$ cat config.mk
export PLATFORM = ihp-sg13g2
export DESIGN_NAME = udp_tx_packer
export DESIGN_NICKNAME = d
export VERILOG_FILES = /design/src/rtl/udp_packer_pkg.sv /design/src/rtl/axis_out_reg.sv /design/src/rtl/udp_tx_packer.sv
export SDC_FILE = /design/constraint.sdc
export NUM_CORES = 1
export LEC_CHECK = 0
export ABC_AREA = 1
export BUFFER_PORTS_ARGS = -buffer_cell sg13g2_buf_4
export CAP_MARGIN = 25
export CORE_ASPECT_RATIO = 0.6
export CORE_MARGIN = 22
export CORE_UTILIZATION = 55
export DETAILED_ROUTE_END_ITERATION = 6
export PLACE_DENSITY = 0.82
export SLEW_MARGIN = 20
export SYNTH_ARGS = -nofsm -noshare
export SYNTH_HDL_FRONTEND = slang
export SYNTH_HIERARCHICAL = 1
export SYNTH_SLANG_ARGS = --single-unit
$ cat constraint.sdc
create_clock -name aclk -period 2.2 [get_ports aclk]
set_clock_uncertainty 0.2 [all_clocks]
set_input_delay 0.11 -clock aclk [delete_from_list [all_inputs] [get_ports aclk]]
set_output_delay 0.11 -clock aclk [all_outputs]
set_load 0.02 [all_outputs]
$ cat src/rtl/udp_packer_pkg.sv
// Shared types and widths for the UDP TX packetizer.
package udp_packer_pkg;

   typedef enum logic {
      IDLE = 1'b0,
      DATA = 1'b1
   } state_t;

   localparam int CNT_W  = 10;
   localparam int IDLE_W = 16;
   localparam int HDR_W  = 32;

endpackage

$ cat src/rtl/axis_out_reg.sv
// Single-stage AXIS register slice. A load strobe writes a new beat; the beat
// is held stable until the downstream handshake, then the slot empties.
module axis_out_reg #(
   parameter int W = 32
) (
   input  logic         aclk,
   input  logic         aresetn,
   input  logic         load,
   input  logic [W-1:0] load_data,
   input  logic         load_last,
   input  logic         m_tready,
   output logic         m_tvalid,
   output logic [W-1:0] m_tdata,
   output logic         m_tlast
);

   // Output slot: load has priority; otherwise drain on handshake.
   always_ff @(posedge aclk or negedge aresetn) begin
      if (!aresetn) begin
         m_tvalid <= 1'b0;
         m_tdata  <= '0;
         m_tlast  <= 1'b0;
      end else if (load) begin
         m_tvalid <= 1'b1;
         m_tdata  <= load_data;
         m_tlast  <= load_last;
      end else if (m_tready) begin
         m_tvalid <= 1'b0;
         m_tlast  <= 1'b0;
      end
   end

endmodule

$ cat src/rtl/udp_tx_packer.sv
// Packs an unframed 32-bit sample stream into UDP payload packets:
// one sequence-number header word followed by up to MAX_WORDS data words.
// A packet closes when full, after IDLE_TIMEOUT idle cycles, or on flush.
//
//   state | meaning
//   ------+---------------------------------------------------------------
//   IDLE  | no open packet; first accepted word emits the header
//   DATA  | packet open; newest word waits in hold until the next word or close
module udp_tx_packer
   import udp_packer_pkg::*;
#(
   parameter int          MAX_WORDS    = 367,
   parameter int          IDLE_TIMEOUT = 1024,
   parameter logic [31:0] SEQ_INIT     = 32'h0
) (
   input  logic        aclk,
   input  logic        aresetn,
   input  logic [31:0] s_axis_tdata,
   input  logic        s_axis_tvalid,
   output logic        s_axis_tready,
   input  logic        flush,
   output logic [31:0] m_axis_tdata,
   output logic        m_axis_tvalid,
   output logic        m_axis_tlast,
   input  logic        m_axis_tready,
   output logic [31:0] seq_num,
   output logic        pkt_done
);

   state_t             state;
   logic               hold_v;
   logic [31:0]        hold_d;
   logic [CNT_W-1:0]   cnt;
   logic [IDLE_W-1:0]  idle_cnt;
   logic               flush_pend;
   logic               run_en;

   logic               out_free;
   logic               timeout_hit;
   logic               close;
   logic               close_now;
   logic               accept;
   logic               in_ready;
   logic               load;
   logic [HDR_W-1:0]   load_data;
   logic               load_last;

   assign out_free    = !m_axis_tvalid || m_axis_tready;
   assign timeout_hit = (IDLE_TIMEOUT != 0) && (idle_cnt >= IDLE_W'(IDLE_TIMEOUT));
   // A flush in the current cycle already counts so that a word presented
   // alongside it is refused and starts the next packet.
   assign close       = (cnt == CNT_W'(MAX_WORDS)) || flush_pend || flush || timeout_hit;
   assign close_now   = (state == DATA) && hold_v && out_free && close;
   assign accept      = s_axis_tvalid && in_ready;
   assign s_axis_tready = in_ready;
   assign pkt_done    = m_axis_tvalid && m_axis_tready && m_axis_tlast;

   // Input ready and output-slot load selection (close wins over new input).
   always_comb begin
      in_ready  = 1'b0;
      load      = 1'b0;
      load_data = '0;
      load_last = 1'b0;
      if (run_en) begin
         case (state)
            IDLE: begin
               in_ready = out_free;
               if (s_axis_tvalid && out_free) begin
                  load      = 1'b1;
                  load_data = seq_num;
               end
            end
            DATA: begin
               in_ready = !hold_v || (out_free && !close);
               if (close_now) begin
                  load      = 1'b1;
                  load_data = hold_d;
                  load_last = 1'b1;
               end else if (hold_v && out_free && s_axis_tvalid) begin
                  load      = 1'b1;
                  load_data = hold_d;
               end
            end
            default: ;
         endcase
      end
   end

   // Packet FSM: hold word, word count, idle timer, pending flush, sequence number.
   always_ff @(posedge aclk or negedge aresetn) begin
      if (!aresetn) begin
         state      <= IDLE;
         hold_v     <= 1'b0;
         hold_d     <= '0;
         cnt        <= '0;
         idle_cnt   <= '0;
         flush_pend <= 1'b0;
         seq_num    <= SEQ_INIT;
         run_en     <= 1'b0;
      end else begin
         run_en <= 1'b1;
         case (state)
            IDLE: begin
               idle_cnt <= '0;
               if (accept) begin
                  hold_v <= 1'b1;
                  hold_d <= s_axis_tdata;
                  cnt    <= CNT_W'(1);
                  state  <= DATA;
               end
            end
            DATA: begin
               if (close_now) begin
                  hold_v     <= 1'b0;
                  flush_pend <= 1'b0;
                  seq_num    <= seq_num + 32'd1;
                  cnt        <= '0;
                  idle_cnt   <= '0;
                  state      <= IDLE;
               end else begin
                  if (flush)
                     flush_pend <= 1'b1;
                  if (accept) begin
                     hold_v   <= 1'b1;
                     hold_d   <= s_axis_tdata;
                     cnt      <= cnt + CNT_W'(1);
                     idle_cnt <= '0;
                  end else if (hold_v && (idle_cnt != {IDLE_W{1'b1}})) begin
                     idle_cnt <= idle_cnt + IDLE_W'(1);
                  end
               end
            end
            default: state <= IDLE;
         endcase
      end
   end

   axis_out_reg #(
      .W (HDR_W)
   ) u_out (
      .aclk      (aclk),
      .aresetn   (aresetn),
      .load      (load),
      .load_data (load_data),
      .load_last (load_last),
      .m_tready  (m_axis_tready),
      .m_tvalid  (m_axis_tvalid),
      .m_tdata   (m_axis_tdata),
      .m_tlast   (m_axis_tlast)
   );

endmodule
==> run_results.csv, run 1 <==
group,metric,value,unit
outcome,outcome,"finished, violations left",
outcome,failed_checks,"fanout limit, setup timing",
timing,setup_viol,1,
flow_run,drv_cap,0,
placement,routabilityCongestion,0.574,
finish,antenna_cells,0,
global_route,grt_pass1_wl,39.8,mm
critical_path,cp_max_fo,3,
cts,cts_tree,"built",
synth,syn_avg_cell_area,17.5,sq um
placement,placement.io_buffers,104,
timing,worst_slack,-0.0236,ns
routing,drtIter0Drc,370,
routing,antenna_left,0,
placement,place_area,12700,sq um
cts,clkSinkCount,128,
routing,drc,0,
cts,cts_buffers,49,
floorplan,die_y,153,microns
global_route,gr-total-overflow,0,
placement,placed_cells,778,
timing,grt_setup_unrepaired,"yes",
cts,root_buffer,"buf_8",
critical_path,cp_data_arrival_time,2.26,ns
placement,dpl_worst_slack,0.0573,ns
routing,wl_metal4,1.26,mm
synth,synth_area_leaders,"dfrbpq_1, mux2_1, nand2_1",
synth,syn-num-nets,662,
cts,clk_path_buf_depth,3,
finish,area_growth,37.0,%
synth,yosys_warnings,4,
synth,synth_top_flop_cell,"dfrbpq_1",
cts,clk_pin_slew,0.03,ns
synth,synthCells,625,
floorplan,dieWidth,226,microns
timing,relSlewSlack,81.0,%
finish,nets,922,
synth,synth-seq-cells,128,
timing,slew_viol_final,0,
timing,max_freq,0.450,GHz
worst_hold_path,hp-class,"reg2reg",
global_route,grt_antenna_before_repair,0,
floorplan,io_pins,105,
cts,clock_latency,0.37,ns
power_and_ir_drop,power,9570,uW
finish,finalNonFillerCells,883,
timing,worst_pin_slew,0.475,ns
synth,synth.top_cell.area_share,57.3,%
floorplan,n_tap_cell,0,
routing,dr_wl_metal3,11.8,mm
global_route,grt.total_usage,10.2,%
placement,hpwlAfterDp,18.3,mm
floorplan,dieArea,34600,sq um
global_route,grt_pass1_vias,5466,
power_and_ir_drop,irDropWorstVdd,12.2,mV
timing,finalHoldViolations,0,
floorplan,initial_core_util,56.8,%
floorplan,rows,28,
routing,vias_per_cell,6.31,
synth,syn-cell-area,10900,sq um
timing,period_share,101,%
finish,drive_gt1_share,21.6,%
synth,synth_cell_types,31,
routing,wl_metal2,13.4,mm
cts,cts_max_level,5,
timing,min_period,2.22,ns
finish,final_area,15000,sq um
routing,dr.pass1.iters,5,
floorplan,core-area,19300,sq um
routing,dr_total_vias,5569,
critical_path,critPathRequiredTime,2.24,ns
global_route,grt_max_degree,17,
synth,post-synth-top-area-cell,"dfrbpq_1",
critical_path,cp-start-kind,"flop",
critical_path,crit_type,"reg2reg",
power_and_ir_drop,p_per_area,639,nW/um^2
timing,drv_fanout,1,
routing,wire_per_inst,30.0,microns
critical_path,endpoint_kind,"flop",
synth,ys_seq_area_share,57.3,%
power_and_ir_drop,p_leak,0.417,uW
routing,drt-total-wl,26.5,mm
cell usage in the layout (no fill, tap or decap), types with 5 or more instances in the layout:
cell type      count
buf_4            105
xnor2_1           19
buf_8             36
dfrbpq_1         123
buf_16            16
a21oi_1           14
inv_1             81
and3_1             6
xor2_1             6
nor2_1            72
nand2_2            7
dfrbpq_2           5
mux2_1            33
nor3_1            26
o21ai_1           44
nand4_1            6
nand2_1           76
nand2b_1           8
nor3_2             7
nand3_1           15
dlygate4sd3_1     36
a22oi_1           33
buf_1             80
buf_2              8
per-layer routing:
| layer | up-vias | share of wire (%) | global-route usage, % |
|---|---|---|---|
| Metal1 | 2679 | - | - |
| Metal2 | 2657 | 51 | 25.2 |
| Metal3 | 229 | 44 | 16.1 |
| Metal4 | 4 | 4.7 | 0.371 |
| Metal5 | - | 0.14 | 0 |
registers in the layout (all words and copies together) (netlist names):
name,cells
hold_d,32
seq_num,32
u_out/m_tdata,32
idle_cnt,16
cnt,10
flush_pend,1
hold_v,1
run_en,1
state,1
u_out/m_tlast,1
u_out/m_tvalid,1
metrics by stage:
| step | setup TNS (ns) | utilization [%] | hold slack (ns) |
|---|---|---|---|
| after floorplan | 0 | - | 0.00701 |
| after global placement | 0 | 65.7 | 0.0815 |
| after detailed placement | 0 | 65.7 | 0.0837 |
| after CTS | 0 | 76.7 | 0.0954 |
| after global routing | -0.696 | 77.8 | 0.0947 |
| final | -0.0236 | 77.8 | 0.0940 |
worst paths after layout:
kind	startpoint	end	slack (ns)	cells past startpoint
max in group asynchronous	aresetn	u_out/m_tdata[5]	0.96	5
setup / recovery	cnt[2]	seq_num[14]	-0.02	15
hold / removal	u_out/m_tdata[21]	u_out/m_tdata[21]	0.09	2
setup reg to reg	cnt[2]	seq_num[14]	-0.02	15
hold reg to reg	u_out/m_tdata[21]	u_out/m_tdata[21]	0.09	2
min in group asynchronous	aresetn	hold_d[12]	0.14	2
Yosys cell counts (2+ instances only):
master	n
xor2_1	6
nor3_2	3
nand2_2	4
nor2_1	72
nor2_2	2
nor2b_1	3
buf_16	4
mux2_1	33
inv_1	83
xnor2_1	19
a22oi_1	33
dfrbpq_1	128
nor2b_2	3
and3_1	6
nor3_1	30
a21oi_1	14
nor4_1	2
nand2b_1	8
nand3_1	15
and2_1	3
buf_1	14
o21ai_1	44
nand2_1	79
nand3b_1	3
buf_2	3
nand4_1	6
cell type report:
type | count | area, sq um
tie cells | 1 | 7.26
clock buffers | 49 | 1500
flip-flops and latches | 128 | 6280
fillers | 704 | 4270
inverters | 83 | 455
multi-input cells | 390 | 3900
repair buffers | 232 | 2840
logic make-up (layout without fill, tap and decap cells):
family,count (synthesis),after routing,share of synthesized area [%]
compound gates,92,92,8.20
xor+xnor,25,25,3.32
buf+inv,106,364,7.32
flops,128,128,57.3
mux,33,33,5.48
other cells,1,1,0.0664
simple gates,240,240,18.3
worst max-delay path, cell delays in order, from the launching register on:
cell      delay (ns)
dfrbpq_2        0.19
nand3_1         0.12
nor2b_2         0.10
nand4_1         0.17
buf_2           0.14
nand2_2         0.04
nand2_2         0.09
nor3_2          0.17
nand2_2         0.11
nor2_2          0.13
nand3_1         0.16
nor2_2          0.14
nand2_2         0.09
nor2b_2         0.09
nand2_2         0.06
xnor2_1         0.09
report_power, final:
part	total, uW	internal, uW	switching, uW
Sequential	4480	4110	369
Combinational	2050	927	1120
Clock	3050	2150	896
repair_timing:
item | in CTS | in global routing
resized for setup | 0 | 18
pin swaps | 1 | 10
gates cloned | 0 | 0
hold buffers | 36 | 0
setup buffers | 1 | 19
setup endpoints to repair | 1 | 68
hold endpoints to repair | 52 | 0
No activity file was read; power rests on OpenSTA's default activity.
==> run 2: changes to the inputs <==
--- a/config.mk
+++ b/config.mk
@@ -10,9 +10,9 @@
 export CAP_MARGIN = 25
 export CORE_ASPECT_RATIO = 0.6
 export CORE_MARGIN = 22
-export CORE_UTILIZATION = 55
+export CORE_UTILIZATION = 30
 export DETAILED_ROUTE_END_ITERATION = 6
-export PLACE_DENSITY = 0.82
+export PLACE_DENSITY = 0.5
 export SLEW_MARGIN = 20
 export SYNTH_ARGS = -nofsm -noshare
 export SYNTH_HDL_FRONTEND = slang
==> run_results.csv, run 2 (same netlist as run 1, synthesis figures left out) <==
group,metric,value,unit
critical_path,crit_type,"reg2reg",
global_route,gr-total-overflow,0,
routing,vias_per_cell,5.70,
critical_path,critPathRequiredTime,2.25,ns
power_and_ir_drop,irDropWorstVdd,9.12,mV
cts,clkSinkCount,128,
critical_path,cp_data_arrival_time,2.09,ns
global_route,grt.metal4_usage,0,%
finish,fillCellCount,2112,
power_and_ir_drop,p_per_area,631,nW/um^2
cts,cts_tree,"built",
finish,finalNonFillerCells,875,
critical_path,critPathCapture,"seq_num[31]",
timing,worst_pin_slew,0.278,ns
finish,drive_gt1_share,19.7,%
worst_hold_path,worstHoldPathCells,2,
routing,dr.pass1.iters,4,
global_route,grt_pass1_vias,5382,
critical_path,endpoint_kind,"flop",
floorplan,rows,38,
finish,top_regs,"hold_d x32, seq_num x32, u_out/m_tdata x32",
critical_path,r2r_end,"seq_num[31]",
timing,grt_setup_unrepaired,"yes",
placement,dpl_worst_slack,0.0457,ns
placement,place_area,12700,sq um
routing,antenna_left,0,
cts,root_buffer,"buf_8",
critical_path,r2r-start,"cnt[0]",
finish,area_growth,35.5,%
critical_path,reg2reg_slack,0.16,ns
timing,slew_viol_final,0,
floorplan,initial_core_util,30.9,%
global_route,grt.total_usage,5.92,%
power_and_ir_drop,p_leak,1.40,uW
critical_path,reg2regPathDepth,15,
power_and_ir_drop,power,9360,uW
flow_run,drv_cap,0,
cts,clock_latency,0.37,ns
timing,period_share,92.9,%
global_route,grt_max_degree,17,
outcome,failed_checks,"fanout limit",
finish,mostFrequentLayoutCells,"dfrbpq_1, buf_4, inv_1",
global_route,globalRoutemetal3Util,10.5,%
timing,min_period,2.04,ns
timing,max_freq,0.489,GHz
timing,worst_slack,0.155,ns
cts,cts_buffers,49,
finish,nets,914,
floorplan,die_y,192,microns
routing,drc,0,
worst_hold_path,hp-class,"reg2reg",
cts,clk_pin_slew,0.02,ns
finish,antenna_cells,0,
placement,routabilityCongestion,0.536,
timing,drv_fanout,1,
global_route,grt_use_metal2,13.5,%
timing,setup_tns,0,ns
critical_path,cp_max_fo,5,
floorplan,n_tap_cell,0,
placement,hpwlAfterDp,19.2,mm
placement,placed_cells,784,
global_route,grt_antenna_before_repair,0,
timing,relSlewSlack,88.9,%
global_route,grt_pass1_wl,37.4,mm
finish,final_area,14800,sq um
floorplan,dieWidth,291,microns
routing,dr_wl_metal3,12.1,mm
placement,placement.io_buffers,104,
routing,drtIter0Drc,182,
finish,layout_commonest_cell,"dfrbpq_1",
timing,setup_viol,0,
routing,wl_metal4,256,microns
critical_path,cp-startpoint,"cnt[0]",
floorplan,dieArea,55700,sq um
routing,drt-total-wl,24.8,mm
cts,cts_max_level,5,
routing,dr_total_vias,4987,
critical_path,cp-start-kind,"flop",
global_route,busiest_layer,"Metal2",
outcome,outcome,"finished, violations left",
routing,wl_metal2,12.5,mm
routing,wire_per_inst,28.4,microns
timing,finalHoldViolations,0,
cts,clk_path_buf_depth,3,
floorplan,io_pins,105,
floorplan,core-area,35400,sq um
[run 2: cell types whose count changed in the layout (fill, tap and decap cells not counted), sizes merged]
cell,change
buf,-8
[run 2: area by class of cell]
type                            instances  area (sq um)  share of cell area, %
Multi-Input combinational cell        390          3870                   26.1
Inverter                               83           454                   3.06
Clock buffer                           49          1500                   10.1
Timing Repair Buffer                  224          2710                   18.3
Tie cell                                1          7.26                 0.0490
Sequential cell                       128          6270                   42.3
[run 2: per-stage QoR]
step / hold slack (ns) / util [%]
after floorplan: 0.00701 / -
after global placement: 0.0828 / 35.8
after detailed placement: 0.0844 / 35.8
after CTS: 0.0865 / 41.7
after global routing: 0.0816 / 41.9
final: 0.0926 / 41.9
[run 2: power breakdown]
part / total [uW] / internal [uW] / switching, uW
clock: 3030 / 2150 / 874
sequential: 4410 / 4100 / 301
combinational: 1930 / 881 / 1050
total: 9360 / 7140 / 2220
[run 2: critical path: stages, from the launching register on]
cell      delay [ns]
dfrbpq_1        0.22
nand3_1         0.14
nor2b_2         0.09
nand4_1         0.10
buf_2           0.11
nand2_2         0.04
nand2_2         0.10
nor2b_2         0.12
nand3_1         0.17
nor3_2          0.11
nand4_1         0.11
buf_2           0.11
nor3_2          0.13
nand2_1         0.08
nand2_1         0.04
nand2_1         0.05
[run 2: layer usage]
layer | vias up | share of wire [%]
Metal1 | 2661 | -
Metal2 | 2285 | 50
Metal3 | 41 | 49
Metal4 | 0 | 1.0
Metal5 | - | 0
[run 2: how the worst min path moves through the flow]
stage / slack, ns / end / start
after global placement: 0.08 / u_out/m_tdata[9] / u_out/m_tdata[9]
after global routing: 0.08 / hold_d[18] / s_axis_tdata[18]
after detailed placement: 0.08 / u_out/m_tdata[6] / u_out/m_tdata[6]
after floorplan: 0.007 / cnt[0] / aresetn
final: 0.09 / u_out/m_tdata[6] / u_out/m_tdata[6]
after CTS: 0.09 / hold_d[25] / s_axis_tdata[25]
[run 2: repair_timing]
item / in CTS / in global routing
hold endpoints to repair: 48 / 0
hold buffers: 36 / 0
setup endpoints to repair: 0 / 23
gates resized for setup: 0 / 3
setup buffers: 0 / 6
==> run 3: changes to the inputs <==
--- a/config.mk
+++ b/config.mk
@@ -5,7 +5,6 @@
 export SDC_FILE = /design/constraint.sdc
 export NUM_CORES = 1
 export LEC_CHECK = 0
-export ABC_AREA = 1
 export BUFFER_PORTS_ARGS = -buffer_cell sg13g2_buf_4
 export CAP_MARGIN = 25
 export CORE_ASPECT_RATIO = 0.6
==> run_results.csv, run 3 <==
group,metric,value,unit
timing,grt_setup_unrepaired,"no",
timing,worst_pin_slew,0.435,ns
synth,syn-cell-area,11200,sq um
global_route,gr-total-overflow,0,
floorplan,core-area,36700,sq um
synth,synthCells,535,
routing,top_layer,"Metal4",
routing,dr_wl_metal3,11.7,mm
cts,clk_path_buf_depth,3,
synth,synth.cells.most_frequent,"dfrbpq_1, mux2_1, and2_1",
timing,min_period,2.01,ns
global_route,grt.total_usage,5.58,%
critical_path,cp_data_arrival_time,2.06,ns
floorplan,n_tap_cell,0,
timing,drv_fanout,1,
finish,antenna_cells,0,
synth,synthXorXnorAreaFrac,5.98,%
critical_path,endpoint_kind,"flop",
cts,clk_pin_slew,0.02,ns
synth,synth_top_flop_cell,"dfrbpq_1",
synth,synth_cell_types,36,
timing,slew_viol_final,0,
critical_path,reg2regPathDepth,9,
cts,clock_latency,0.37,ns
flow_run,drv_cap,0,
finish,drive_gt1_share,24.0,%
global_route,grt_antenna_before_repair,0,
worst_hold_path,hp-class,"in2reg",
power_and_ir_drop,irDropWorstVdd,8.04,mV
routing,antenna_left,0,
critical_path,cp_common_cell,"a21o_1",
critical_path,crit_path_max_incr_delay,0.22,ns
placement,placement.io_buffers,104,
routing,drt-total-wl,23.6,mm
floorplan,dieArea,56700,sq um
floorplan,rows,39,
critical_path,reg2reg_slack,0.19,ns
finish,top_regs,"hold_d x32, seq_num x32, u_out/m_tdata x32",
timing,setup_viol,0,
synth,synth_area_leaders,"dfrbpq_1, mux2_1, a21o_1",
finish,fillCellCount,2196,
synth,synth.top_cell.area_share,56.2,%
global_route,grt_pass1_vias,4951,
critical_path,crit_type,"reg2reg",
synth,ys_seq_area_share,56.2,%
routing,wire_per_inst,31.6,microns
routing,drtIter0Drc,132,
finish,mostFrequentLayoutCells,"dfrbpq_1, buf_4, mux2_1",
outcome,failed_checks,"fanout limit",
cts,cts_hold_repair.buffers,35,
cts,cts_buffers,49,
cts,cts_post_setup_buffers_inserted,0,
outcome,outcome,"finished, violations left",
floorplan,dieWidth,293,microns
global_route,grt_max_degree,17,
synth,post-synth-top-area-cell,"dfrbpq_1",
routing,wl_metal2,11.7,mm
critical_path,critPathTopFamily,"simple AND/OR/NAND/NOR gates",
critical_path,cp.depth,9,
critical_path,cp-start-kind,"flop",
placement,hpwlAfterDp,18.1,mm
floorplan,initial_core_util,30.4,%
placement,routabilityCongestion,0.544,
synth,synth_compound_area_share,6.98,%
synth,syn-num-nets,572,
cts,cts_max_level,5,
cts,root_buffer,"buf_8",
critical_path,critPathRequiredTime,2.25,ns
power_and_ir_drop,p_per_area,616,nW/um^2
synth,synth-seq-cells,128,
timing,max_freq,0.498,GHz
synth,syn_avg_cell_area,20.9,sq um
critical_path,crit_chain,"and3_1 > and3_2 > a21o_1 > o21ai_1 > nor2_2 > buf_4 > buf_1 > a21o_1 > mux2_2",
routing,dr_total_vias,4504,
synth,synthMuxAreaShare,10.5,%
global_route,grt_pass1_wl,35.7,mm
cts,cts_tree,"built",
synth,synth-simple-area-share,15.5,%
floorplan,die_y,193,microns
timing,setup_tns,0,ns
routing,wl_metal4,225,microns
synth,synth_most_common_cell,"dfrbpq_1",
routing,dr.pass1.iters,4,
routing,drc,0,
floorplan,io_pins,105,
power_and_ir_drop,power,9050,uW
finish,layout_commonest_cell,"dfrbpq_1",
critical_path,cp_max_fo,8,
routing,vias_per_cell,6.03,
cts,clkSinkCount,128,
timing,period_share,91.4,%
cts,cts_resized,0,
power_and_ir_drop,p_leak,1.50,uW
worst_hold_path,worstHoldPathCells,6,
finish,nets,786,
timing,relSlewSlack,82.7,%
critical_path,cpMaxStageDelayCell,"dfrbpq_1",
critical_path,path_buf_inv,2,
synth,synth_comb_area_leader,"simple AND/OR/NAND/NOR gates",
timing,finalHoldViolations,0,
finish,area_growth,31.8,%
synth,yosys_warnings,4,
-- run 3: cell count changes in the layout (fill, tap and decap cells not counted), moves of 8 or more --
cell and delta:
nor2_1 -37, o21ai_1 -27, nand2_1 -51, buf_2 +8, nand3_1 +9, inv_1 -70
a21o_1 +35, mux2_1 +26, a22oi_1 -32, xor2_1 +9, xnor2_1 +12, buf_1 -38
nor3_1 -22, and2_1 +36
-- run 3: power by group --
part           internal (uW)  total (uW)  switching (uW)
clock network           2150        3030             873
logic                    914        1730             813
registers               4020        4300             281
total                   7080        9050            1970
-- run 3: stage by stage --
stage          utilization, %  area, sq um  worst slack (ns)  hold WS (ns)  std cells
5_1_grt                  40.1        14700           0.00763        0.0410        747
6_report                 40.1        14700             0.190        0.0392        747
3_5_place_dp             34.5        12600             0.170        0.0841        663
4_1_cts                  40.1        14700             0.158        0.0168        747
3_3_place_gp             34.5        12600             0.250        0.0802        663
2_1_floorplan               -        11200             0.513       0.00701        535
-- run 3: area by class of cell --
class	count	area, sq um	share of cell area, %
Inverter	12	65.3	0.444
Sequential cell	128	6270	42.6
Tie cell	1	7.26	0.0494
Clock buffer	49	1500	10.2
Timing Repair Buffer	194	2510	17.1
Multi-Input combinational cell	363	4350	29.6
-- run 3: cell families after synthesis --
kind of cell              count (synthesis)
and+or+nand+nor                         183
buffers and inverters                    43
muxes                                    64
other                                     1
xor gates and xnor gates                 46
DFF                                     128
AOI/OAI and AO/OA                        70
-- run 3: worst register-to-register path: cells and delay by family, from the launching register on --
| family | cells | stage delay, ns |
|---|---|---|
| DFF | 1 | 0.22 |
| AOI/OAI and AO/OA | 3 | 0.46 |
| buffers and inverters | 2 | 0.32 |
| muxes | 1 | 0.10 |
| and+or+nand+nor | 3 | 0.59 |
-- run 3: per-layer routing --
metal   vias up  global-route usage (%)
Metal1     2379                       -
Metal2     2081                    12.4
Metal3       44                    10.2
Metal4        0                       0
Metal5        -                       0
-- run 3: worst paths after layout --
kind                               start               end
max in group asynchronous        aresetn    u_out/m_tvalid
setup / recovery                  cnt[0]  u_out/m_tdata[1]
min in group asynchronous        aresetn         hold_d[7]
hold reg to reg               flush_pend        flush_pend
hold / removal             s_axis_tvalid     u_out/m_tlast
setup reg to reg                  cnt[0]  u_out/m_tdata[1]
